File: config.mk
export PLATFORM = asap7
export DESIGN_NAME = mem_arbiter
export DESIGN_NICKNAME = d
export VERILOG_FILES = /design/src/rtl/mem_arb_pkg.sv /design/src/rtl/mem_arbiter.sv
export SDC_FILE = /design/constraint.sdc
export NUM_CORES = 1
export LEC_CHECK = 0
export BUFFER_PORTS_ARGS = -buffer_cell BUFx2_ASAP7_75t_R
export CORE_ASPECT_RATIO = 0.75
export CORE_MARGIN = 1.2
export CORE_UTILIZATION = 33
export CORNER = TC
export CTS_CLUSTER_SIZE = 16
export DETAILED_ROUTE_END_ITERATION = 8
export PLACE_DENSITY = 0.95
export SYNTH_ARGS = -nofsm -noshare
export SYNTH_HDL_FRONTEND = slang
export SYNTH_SLANG_ARGS = --single-unit
File: constraint.sdc
# times in ps, capacitances in fF
create_clock -name CLK -period 470 [get_ports CLK]
set_input_delay 70.5 -clock CLK [delete_from_list [all_inputs] [get_ports CLK]]
set_output_delay 70.5 -clock CLK [all_outputs]
set_load 2 [all_outputs]
File: src/rtl/mem_arb_pkg.sv
// Shared types and default widths for the two-port memory arbiter.
package mem_arb_pkg;

  localparam int DEFAULT_ADDR_W = 10;
  localparam int DEFAULT_DATA_W = 32;

  typedef enum logic [1:0] {
    IDLE,
    RD_I,
    RD_D
  } state_e;

  typedef enum logic {
    PORT_I,
    PORT_D
  } port_e;

endpackage

File: src/rtl/mem_arbiter.sv
// Arbitrates a fetch port and a data port onto one single-port synchronous RAM.
// Define ARB_RR_EN for round-robin on contention; default is fixed data priority.
module mem_arbiter
  import mem_arb_pkg::*;
#(
  parameter int ADDR_W = DEFAULT_ADDR_W,
  parameter int DATA_W = DEFAULT_DATA_W
) (
  input  logic              CLK,
  input  logic              RSTn,
  input  logic              i_req,
  input  logic [ADDR_W-1:0] i_addr,
  output logic              i_gnt,
  output logic              i_rvalid,
  output logic [DATA_W-1:0] i_rdata,
  input  logic              d_req,
  input  logic              d_we,
  input  logic              d_lock,
  input  logic [ADDR_W-1:0] d_addr,
  input  logic [DATA_W-1:0] d_wdata,
  output logic              d_gnt,
  output logic              d_rvalid,
  output logic [DATA_W-1:0] d_rdata,
  output logic              mem_en,
  output logic              mem_we,
  output logic [ADDR_W-1:0] mem_addr,
  output logic [DATA_W-1:0] mem_wdata,
  input  logic [DATA_W-1:0] mem_rdata
);

  state_e state_q;
  logic   lock_q;
  logic   contention;
  logic   d_wins;

  assign contention = i_req && d_req && !lock_q;

`ifdef ARB_RR_EN
  port_e last_win_q;

  // Last winner was fetch, so data takes this contention round.
  assign d_wins = (last_win_q == PORT_I);

  always_ff @(posedge CLK or negedge RSTn) begin
    if (!RSTn) begin
      last_win_q <= PORT_D;
    end else if (contention) begin
      last_win_q <= d_wins ? PORT_D : PORT_I;
    end
  end
`else
  assign d_wins = 1'b1;
`endif

  // Grants are gated by RSTn so reset silences the RAM interface at once.
  always_comb begin
    // NOTE: defaults first so every path assigns both grants and no latch is inferred.
    i_gnt = 1'b0;
    d_gnt = 1'b0;
    if (RSTn) begin
      if (lock_q) begin
        d_gnt = d_req;
      end else if (contention) begin
        d_gnt = d_wins;
        i_gnt = !d_wins;
      end else begin
        i_gnt = i_req;
        d_gnt = d_req;
      end
    end
  end

  assign mem_en    = i_gnt || d_gnt;
  assign mem_we    = d_gnt && d_we;
  assign mem_addr  = d_gnt ? d_addr : (i_gnt ? i_addr : '0);
  assign mem_wdata = mem_we ? d_wdata : '0;

  assign i_rvalid = (state_q == RD_I);
  assign d_rvalid = (state_q == RD_D);
  assign i_rdata  = mem_rdata;
  assign d_rdata  = mem_rdata;

  always_ff @(posedge CLK or negedge RSTn) begin
    // NOTE: non-blocking assignments so every flop samples pre-edge values.
    if (!RSTn) begin
      state_q <= IDLE;
      lock_q  <= 1'b0;
    end else begin
      if (i_gnt) begin
        state_q <= RD_I;
      end else if (d_gnt && !d_we) begin
        state_q <= RD_D;
      end else begin
        state_q <= IDLE;
      end
      if (d_gnt) begin
        lock_q <= d_lock;
      end
    end
  end

endmodule

==> metrics.md, run 1 <==
| Metric | Value |
|---|---|
| Max incr delay on CP | `between 60 and 70 ps` |
| Leading area contributor after synthesis | `BUFx2` |
| Gpl congestion | `0.518` |
| Worst min-delay path class | `in -> async` |
| Worst skew pair latency | `34 ps` |
| CTS Buf Count | `3` |
| Diode count | `0` |
| Maximum clock rate | `3.16 GHz` |
| Number of remaining DRC errors | `0` |
| Adder-cell share of the synthesized area | `0%` |
| Iteration-0 DRC Markers | `13` |
| Period utilisation layout | `67.3%` |
| Post-synthesis cell area | `about 16 sq um` |
| Dpl cells | `228` |
| Max-cap violations | `0` |
| Global-route M2 utilization | `8.77%` |
| Clk sinks | `3` |
| Die width | `about 10 um` |
| Synth Flop Type | `DFFASRHQNx1` |
| Worst path most repeated cell | `BUFx2` |
| Most Crowded Layer GR | `M2` |
| Fin Setup TNS | `0 ps` |
| CTS tree | `done` |
| Final Instance Count excl. Fillers | `232` |
| Worst vdd ir | `about 0.00084 V` |
| Final setup viols | `0` |
| Slowest cell on the critical path | `AND3x4` |
| Syn Area/Cell | `~0.10 sq um` |
| # hold bufs at CTS | `0` |
| Rel. slew slack | `70.8%` |
| Fill cells | `between 200 and 300` |
| Synth top area share | `between 30% and 40%` |
| RSZ-0062 raised after global routing | `no` |
| Post-CTS Setup Inserts | `0` |
| ANT nets after route | `0` |
| H-tree levels | `1` |
| Worst Skew | `between 1.5 and 2 ps` |
| Post-CTS sizing | `0` |
| Vias in the first global route | `1336` |
| Critical path endpoint category | `output port` |
| FF+latch count, synth | `3` |
| Total die area | `86.2 sq um` |
| Share of cells above drive strength 1 | `87.9%` |
| Post-synthesis xor/xnor area fraction | `0%` |
| Boundary Pins | `202` |
| CP cell instances | `BUFx2 > AND3x4 > AND2x4 > BUFx2` |
| Library cells used by synthesis | `14` |
| 1st-pass router iterations | `2` |
| M2 WL | `113 um` |
| M3 wire len | `between 100 and 150 um` |
| Post-synthesis sequential area ratio | `7.31%` |
| P&R area growth vs syn | `21.6%` |
| Post-synthesis simple-gate area fraction | `between 40 and 50%` |
| Core Area | `44.7 sq um` |
| CTS clock-pin slew for the worst setup and hold paths | `around 10 ps` |
| Pins over their slew limit | `0` |
| Final #Nets | `281` |
| Detailed Route WL | `412 um` |
| Port Buf Inserts | `105` |
| CTS Buffer Depth | `2` |
| Via Count | `~1300` |
| Largest family of logic cells by synthesized area | `simple AND/OR/NAND/NOR gates` |
| Critical path peak fanout | `33` |
| M4 Wirelength | `roughly 41 um` |
| Total grt overflow | `0` |
| Effective utilization at floorplan | `34.8%` |
| Leak Pwr | `21.7 nW` |
| Min Tclk post-route | `316 ps` |
| Synth cell count leaders | `66 x BUFx2, 30 x AND2x4, 14 x AND2x2` |
| M3 usage | `8.34%` |
| Compound-cell area share of the yosys netlist | `7.87%` |
| Die Height | `between 8 and 9 um` |
| Startpoint Class | `input port` |
| Largest cells by area after synthesis | `BUFx2 31%, AND2x4 28%, AND2x2 7.9%` |
| Top-count cell post-synth | `BUFx2` |
| Worst EP required | `400 ps` |
| Worst Setup Path Type | `in -> out` |
| Drt wl/cell | `1.78 um` |
| HPWL Detailed | `366 um` |
| Syn Inst Count | `150` |
| # rows | `21` |
| Worst path arrival time | `246 ps` |
| Routing usage on M4 | `2.79%` |
| Clock Root Buffer | `BUFx2` |
| Largest net degree at the start of global routing | `34` |
| Via density | `5.53` |
| Global-route wire length before repair | `608 um` |
| Async S/R FF share, synth | `100%` |
| P per Cell Area | `~2500 nW/um^2` |
| Total Routing Usage GR | `5.56%` |
| Result of the run | `finished, final reports clean` |
| Slew @ Worst Pin | `93.4 ps` |
| Fin. Hold Viols | `0` |
| Ys Warns | `1` |
## flip-flops by register name, summed over array words and instances, names as in the netlist
| register | cells |
|---|---|
| state_q | 2 |
| lock_q | 1 |
## cells by family (layout without fill, tap and decap cells)
group,Yosys count,after routing
other cells,1,3
simple gates,60,60
flops,3,3
compound gates,12,12
buf+inv,74,112
## report_power, final
group / total [mW] / switching, mW / leakage (nW) / internal, mW
clock network: 0.0125 / 0.00398 / 0.273 / 0.00847
registers: 0.00629 / 0.000402 / 0.485 / 0.00589
logic: 0.0288 / 0.0120 / 21.0 / 0.0168
total: 0.0476 / 0.0163 / 21.7 / 0.0312
## critical path: cells and delay by family
kind	cells	cell delay, ps
AND/OR/NAND/NOR	2	103
buffers and inverters	2	58
## cell type report
type                            count  area, sq um  area share [%]
Clock buffer                        4        0.292            1.54
Multi-Input combinational cell     72         8.34            44.1
Sequential cell                     3         1.14            6.01
Tie cell                            3        0.131           0.693
Timing Repair Buffer              105         7.65            40.4
Inverter                            3        0.146           0.770
Tap cell                           42         1.22            6.47
## per-stage QoR
stage	power (mW)	hold WS, ps	utilization (%)	cell area (sq um)	worst slack [ps]
2_1_floorplan	0.0371	49.3	-	15.6	245
3_3_place_gp	0.0352	74.5	41.7	18.6	158
3_5_place_dp	0.0355	75.4	41.7	18.6	155
4_1_cts	0.0481	41.7	42.3	18.9	155
5_1_grt	0.0500	41.4	42.3	18.9	145
6_report	0.0476	42.7	42.3	18.9	154
## layer usage
| layer | vias to the layer above | part of all wire (%) |
|---|---|---|
| M7 | - | 0 |
| M6 | 2 | 5.3 |
| M5 | 52 | 23 |
| M4 | 133 | 10 |
| M3 | 114 | 33 |
| M2 | 507 | 27 |
| M1 | 475 | - |
## path summary, 6_finish.rpt
kind	cells after the start	slack [ps]	start	to
setup / recovery	4	154	RSTn	mem_wdata[18]
hold / removal	1	43	RSTn	state_q[1]
setup reg to reg	2	323	lock_q	state_q[0]
hold reg to reg	2	75	lock_q	lock_q
max in group asynchronous	1	412	RSTn	state_q[0]
min in group CLK	2	49	d_we	state_q[1]
## layout by cell type, fill, tap and decap left out, drive strengths merged
master,count
AND2,44
AND3,12
BUF,109
DFFASRHQN,3
INV,3
NAND2,2
NOR2,2
OA21,12
TIEHI,3
No activity file was read; power rests on OpenSTA's default activity.
==> inputs of run 2 (changes only) <==
--- a/config.mk
+++ b/config.mk
@@ -8,11 +8,11 @@
 export BUFFER_PORTS_ARGS = -buffer_cell BUFx2_ASAP7_75t_R
 export CORE_ASPECT_RATIO = 0.75
 export CORE_MARGIN = 1.2
-export CORE_UTILIZATION = 33
+export CORE_UTILIZATION = 28
 export CORNER = TC
 export CTS_CLUSTER_SIZE = 16
 export DETAILED_ROUTE_END_ITERATION = 8
-export PLACE_DENSITY = 0.95
+export PLACE_DENSITY = 0.9
 export SYNTH_ARGS = -nofsm -noshare
 export SYNTH_HDL_FRONTEND = slang
 export SYNTH_SLANG_ARGS = --single-unit
==> constraint.sdc (replaced) <==
# times in ps, capacitances in fF
create_clock -name CLK -period 260 [get_ports CLK]
set_input_delay 39 -clock CLK [delete_from_list [all_inputs] [get_ports CLK]]
set_output_delay 39 -clock CLK [all_outputs]
set_load 2 [all_outputs]
==> metrics.md, run 2 (same netlist as run 1, synthesis figures left out) <==
| Metric | Value |
|---|---|
| Result of the run | `finished, final reports clean` |
| Clock Root Buffer | `BUFx2` |
| Max reg flops | `2` |
| Hold_ws | `18.7 ps` |
| Die width | `between 10 and 15 um` |
| Final setup viols | `0` |
| Share of cells above drive strength 1 | `88.0%` |
| Fin. Hold Viols | `0` |
| Number of remaining DRC errors | `0` |
| Multi-input gate area in the final layout | `about 8.3 sq um` |
| P per Cell Area | `4510 nW/um^2` |
| Via Count | `about 1300` |
| Fill cells | `279` |
| ANT nets after route | `0` |
| Max incr delay on CP | `about 66 ps` |
| Register area | `1.14 sq um` |
| Most Crowded Layer GR | `M3` |
| Worst skew pair latency | `34 ps` |
| Post-CTS sizing | `0` |
| M3 usage | `8.52%` |
| Largest net degree at the start of global routing | `34` |
| Worst R2R Path Depth | `2` |
| Maximum clock rate | `approximately 4.1 GHz` |
| Via density | `between 5 and 6` |
| Total die area | `97.5 sq um` |
| Diode count | `0` |
| Total grt overflow | `0` |
| CTS clock-pin slew for the worst setup and hold paths | `between 9 and 10 ps` |
| Die Height | `8.86 um` |
| Total Routing Usage GR | `roughly 5.2%` |
| Buf/Inv on CP | `1` |
| Effective utilization at floorplan | `29.4%` |
| Post-CTS Setup Inserts | `0` |
| CTS tree | `done` |
| # rows | `23` |
| Critical path peak fanout | `12` |
| Global-route M2 utilization | `7.71%` |
| Biggest register | `state_q` |
| Leak Pwr | `22.0 nW` |
| Worst EP required | `221 ps` |
| HPWL Detailed | `383 um` |
| CTS Buffer Depth | `2` |
| Min Tclk post-route | `242 ps` |
| # hold bufs at CTS | `0` |
| Worst Setup Path Type | `reg -> out` |
| Worst hold stages | `2` |
| Worst vdd ir | `roughly 0.0015 V` |
| Commonest non-fill, non-tap cells in the layout | `109 x BUFx2, 30 x AND2x4, 14 x AND2x2` |
| CP top delay family | `flip-flops` |
| Fin Setup TNS | `0 ps` |
| 1st-pass router iterations | `2` |
| Pins over their slew limit | `0` |
| CP cell instances | `AND2x4 > AND3x1 > OA21x2 > BUFx2` |
| Core Area | `about 53 sq um` |
| Worst path arrival time | `203 ps` |
| Vias in the first global route | `1297` |
| RSZ-0062 raised after global routing | `no` |
| Final #Nets | `283` |
| Boundary Pins | `202` |
| CTS Buf Count | `3` |
| Critical path depth in cells | `4` |
| Most common cell after layout, fill and taps aside | `BUFx2` |
| Gpl congestion | `about 0.55` |
| Iteration-0 DRC Markers | `12` |
| Critical path endpoint category | `output port` |
| H-tree levels | `1` |
| Global-route wire length before repair | `632 um` |
| Core Util, Final | `36.3%` |
| Rel. slew slack | `67.4%` |
| Slew @ Worst Pin | `104 ps` |
| Slowest cell on the critical path | `DFFASRHQNx1` |
| Worst Skew | `approximately 0.85 ps` |
| Startpoint Class | `flop` |
| Drt wl/cell | `1.82 um` |
| Detailed Route WL | `approximately 430 um` |
| Max-cap violations | `0` |
| P&R area growth vs syn | `23.5%` |
| Routing usage on M4 | `between 2 and 3%` |
| Worst min-delay path class | `in -> reg` |
| Period utilisation layout | `93.1%` |
| Top flop regs | `state_q: 2 flops, lock_q: 1 flops` |
| Clk sinks | `3` |
| Port Buf Inserts | `105` |
## run 2: power breakdown
group / internal, mW / switching, mW / leakage, nW
sequential: 0.0106 / 0.000771 / 0.485
clock: 0.0153 / 0.00695 / 0.273
combinational: 0.0310 / 0.0219 / 21.2
total: 0.0570 / 0.0297 / 22.0
## run 2: stage by stage
stage	setup WS (ps)	cells	instance area, sq um	total power [mW]
5_1_grt	11.6	238	19.2	0.0912
3_3_place_gp	39.8	234	18.9	0.0645
2_1_floorplan	71.4	152	15.6	0.0671
3_5_place_dp	37.2	234	18.9	0.0649
4_1_cts	19.1	238	19.2	0.0874
6_report	18.1	238	19.2	0.0867
## run 2: worst paths after layout
kind | from | end | slack, ps
max in group asynchronous | RSTn | state_q[1] | 223
min | d_we | state_q[1] | 19
max reg2reg | lock_q | state_q[0] | 112
min reg2reg | lock_q | lock_q | 76
min in group asynchronous | RSTn | lock_q | 24
max | lock_q | mem_addr[4] | 18
## run 2: final cells by class
cell class	instances	share of cell area, %
inverters	3	0.759
tie cells	3	0.683
clock buffers	4	1.52
well taps	46	6.98
multi-input cells	72	43.4
flip-flops and latches	3	5.92
repair buffers	107	40.7
## run 2: per-layer routing
metal	wire (um)	vias up
M7	0	-
M6	26	2
M5	84	47
M4	42	117
M3	165	147
M2	112	522
M1	-	479
## run 2: worst register-to-register path, delay by kind of cell (launching register included)
family	cells	stage delay (ps)
flip-flops	1	64
AND/OR/NAND/NOR	2	63
==> inputs of run 3 (changes only) <==
--- a/config.mk
+++ b/config.mk
@@ -12,7 +12,7 @@
 export CORNER = TC
 export CTS_CLUSTER_SIZE = 16
 export DETAILED_ROUTE_END_ITERATION = 8
-export PLACE_DENSITY = 0.9
+export PLACE_DENSITY = 0.85
 export SYNTH_ARGS = -nofsm -noshare
 export SYNTH_HDL_FRONTEND = slang
 export SYNTH_SLANG_ARGS = --single-unit
==> metrics.md, run 3 (same netlist as run 1, synthesis figures left out) <==
| Metric | Value |
|---|---|
| HPWL Detailed | `~380 um` |
| Worst min-delay path class | `in -> reg` |
| Core Area | `53.0 sq um` |
| Gpl congestion | `about 0.55` |
| PnR worst setup slack | `17.5 ps` |
| Biggest register | `state_q` |
| Fin. Hold Viols | `0` |
| CTS Buf Count | `3` |
| Fin area | `19.2 sq um` |
| Rel. slew slack | `between 60% and 70%` |
| RSZ-0062 raised after global routing | `no` |
| Via Count | `~1300` |
| Share of cells above drive strength 1 | `88.0%` |
| CTS tree | `done` |
| Worst Setup Path Type | `reg -> out` |
| Number of remaining DRC errors | `0` |
| Reg2reg start | `lock_q` |
| Critical path endpoint category | `output port` |
| ANT nets after route | `0` |
| Startpoint Class | `flop` |
| Vias in the first global route | `roughly 1300` |
| Global-route wire length before repair | `627 um` |
| Period utilisation layout | `93.3%` |
| Drt wl/cell | `1.79 um` |
| Iteration-0 DRC Markers | `16` |
| Largest net degree at the start of global routing | `34` |
| Max reg flops | `2` |
| Diode count | `0` |
| Result of the run | `finished, final reports clean` |
| Effective utilization at floorplan | `29.4%` |
| Total grt overflow | `0` |
| Worst Skew | `1.49 ps` |
| Commonest non-fill, non-tap cells in the layout | `109 x BUFx2, 30 x AND2x4, 14 x AND2x2` |
| Final setup viols | `0` |
| Total die area | `slightly below 100 sq um` |
| Min Tclk post-route | `between 200 and 250 ps` |
| Start point of the critical path | `lock_q` |
| Total Routing Usage GR | `roughly 5.1%` |
| Worst path arrival time | `204 ps` |
| Setup WS pre-CTS | `38.1 ps` |
| Worst vdd ir | `0.00156 V` |
| P&R area growth vs syn | `23.5%` |
| # rows | `23` |
| 1st-pass router iterations | `2` |
| P per Cell Area | `~4500 nW/um^2` |
| Boundary Pins | `roughly 200` |
| Placement Cell Area | `around 19 sq um` |
| Fin Setup TNS | `0 ps` |
| Clock Root Buffer | `BUFx2` |
| Slew @ Worst Pin | `102 ps` |
| Detailed Route WL | `425 um` |
| Die Height | `just under 9 um` |
| Clk sinks | `3` |
| Port Buf Inserts | `105` |
| Max-cap violations | `0` |
| Most common cell after layout, fill and taps aside | `BUFx2` |
| HP Start | `d_we` |
| Pins over their slew limit | `0` |
| Post-CTS Setup Inserts | `0` |
| Post-CTS sizing | `0` |
| CTS clock-pin slew for the worst setup and hold paths | `about 10 ps` |
| Top flop regs | `state_q: 2 flops, lock_q: 1 flops` |
| Leak Pwr | `around 22 nW` |
| Worst skew pair latency | `between 30 and 40 ps` |
| # hold bufs at CTS | `0` |
| Via density | `approximately 5.5` |
| H-tree levels | `1` |
| Final #Nets | `283` |
| Die width | `11.0 um` |
| CTS Buffer Depth | `2` |
| Critical path peak fanout | `12` |
| Worst EP required | `221 ps` |
| Maximum clock rate | `roughly 4 GHz` |
| Fill cells | `280` |
==> run 3: cell type report <==
cell class	instances	area, sq um	share of cell area (%)
clock buffers	4	0.292	1.52
inverters	3	0.146	0.759
multi-input cells	72	8.34	43.4
flip-flops and latches	3	1.14	5.92
well taps	46	1.34	6.98
tie cells	3	0.131	0.683
repair buffers	107	7.83	40.7
==> run 3: routing by layer <==
layer | vias up | wire (um) | track usage [%]
M2 | 522 | 110 | 7.49
M4 | 128 | 46 | 2.91
M1 | 479 | - | -
M7 | - | 0 | 0
M5 | 55 | 86 | 5.11
M6 | 2 | 25 | 3.12
M3 | 122 | 156 | 8.36
==> run 3: metrics by stage <==
step	std cells	power, mW	utilization (%)	hold slack, ps
2_1_floorplan	152	0.0671	-	17.8
3_3_place_gp	234	0.0646	35.7	55.7
3_5_place_dp	234	0.0650	35.7	56.1
4_1_cts	238	0.0875	36.3	18.4
5_1_grt	238	0.0910	36.3	17.9
6_report	238	0.0866	36.3	18.4
==> run 3: power by group <==
part	total [mW]	switching (mW)	internal, mW
clock	0.0222	0.00687	0.0153
combinational	0.0531	0.0220	0.0310
sequential	0.0114	0.000762	0.0106
total	0.0866	0.0296	0.0570
==> run 3: final timing paths <==
check	end	slack, ps	cells past startpoint
min in group asynchronous	lock_q	23	2
worst max-delay path	mem_addr[5]	17	4
worst min-delay path	state_q[1]	18	2
worst max register to register	state_q[0]	111	2
max in group asynchronous	state_q[0]	222	2
worst min register to register	lock_q	77	2
==> run 3: critical path: stages (launching register included) <==
cell	delay [ps]
DFFASRHQNx1	66
AND2x4	35
AND3x1	21
OA21x2	23
BUFx2	21
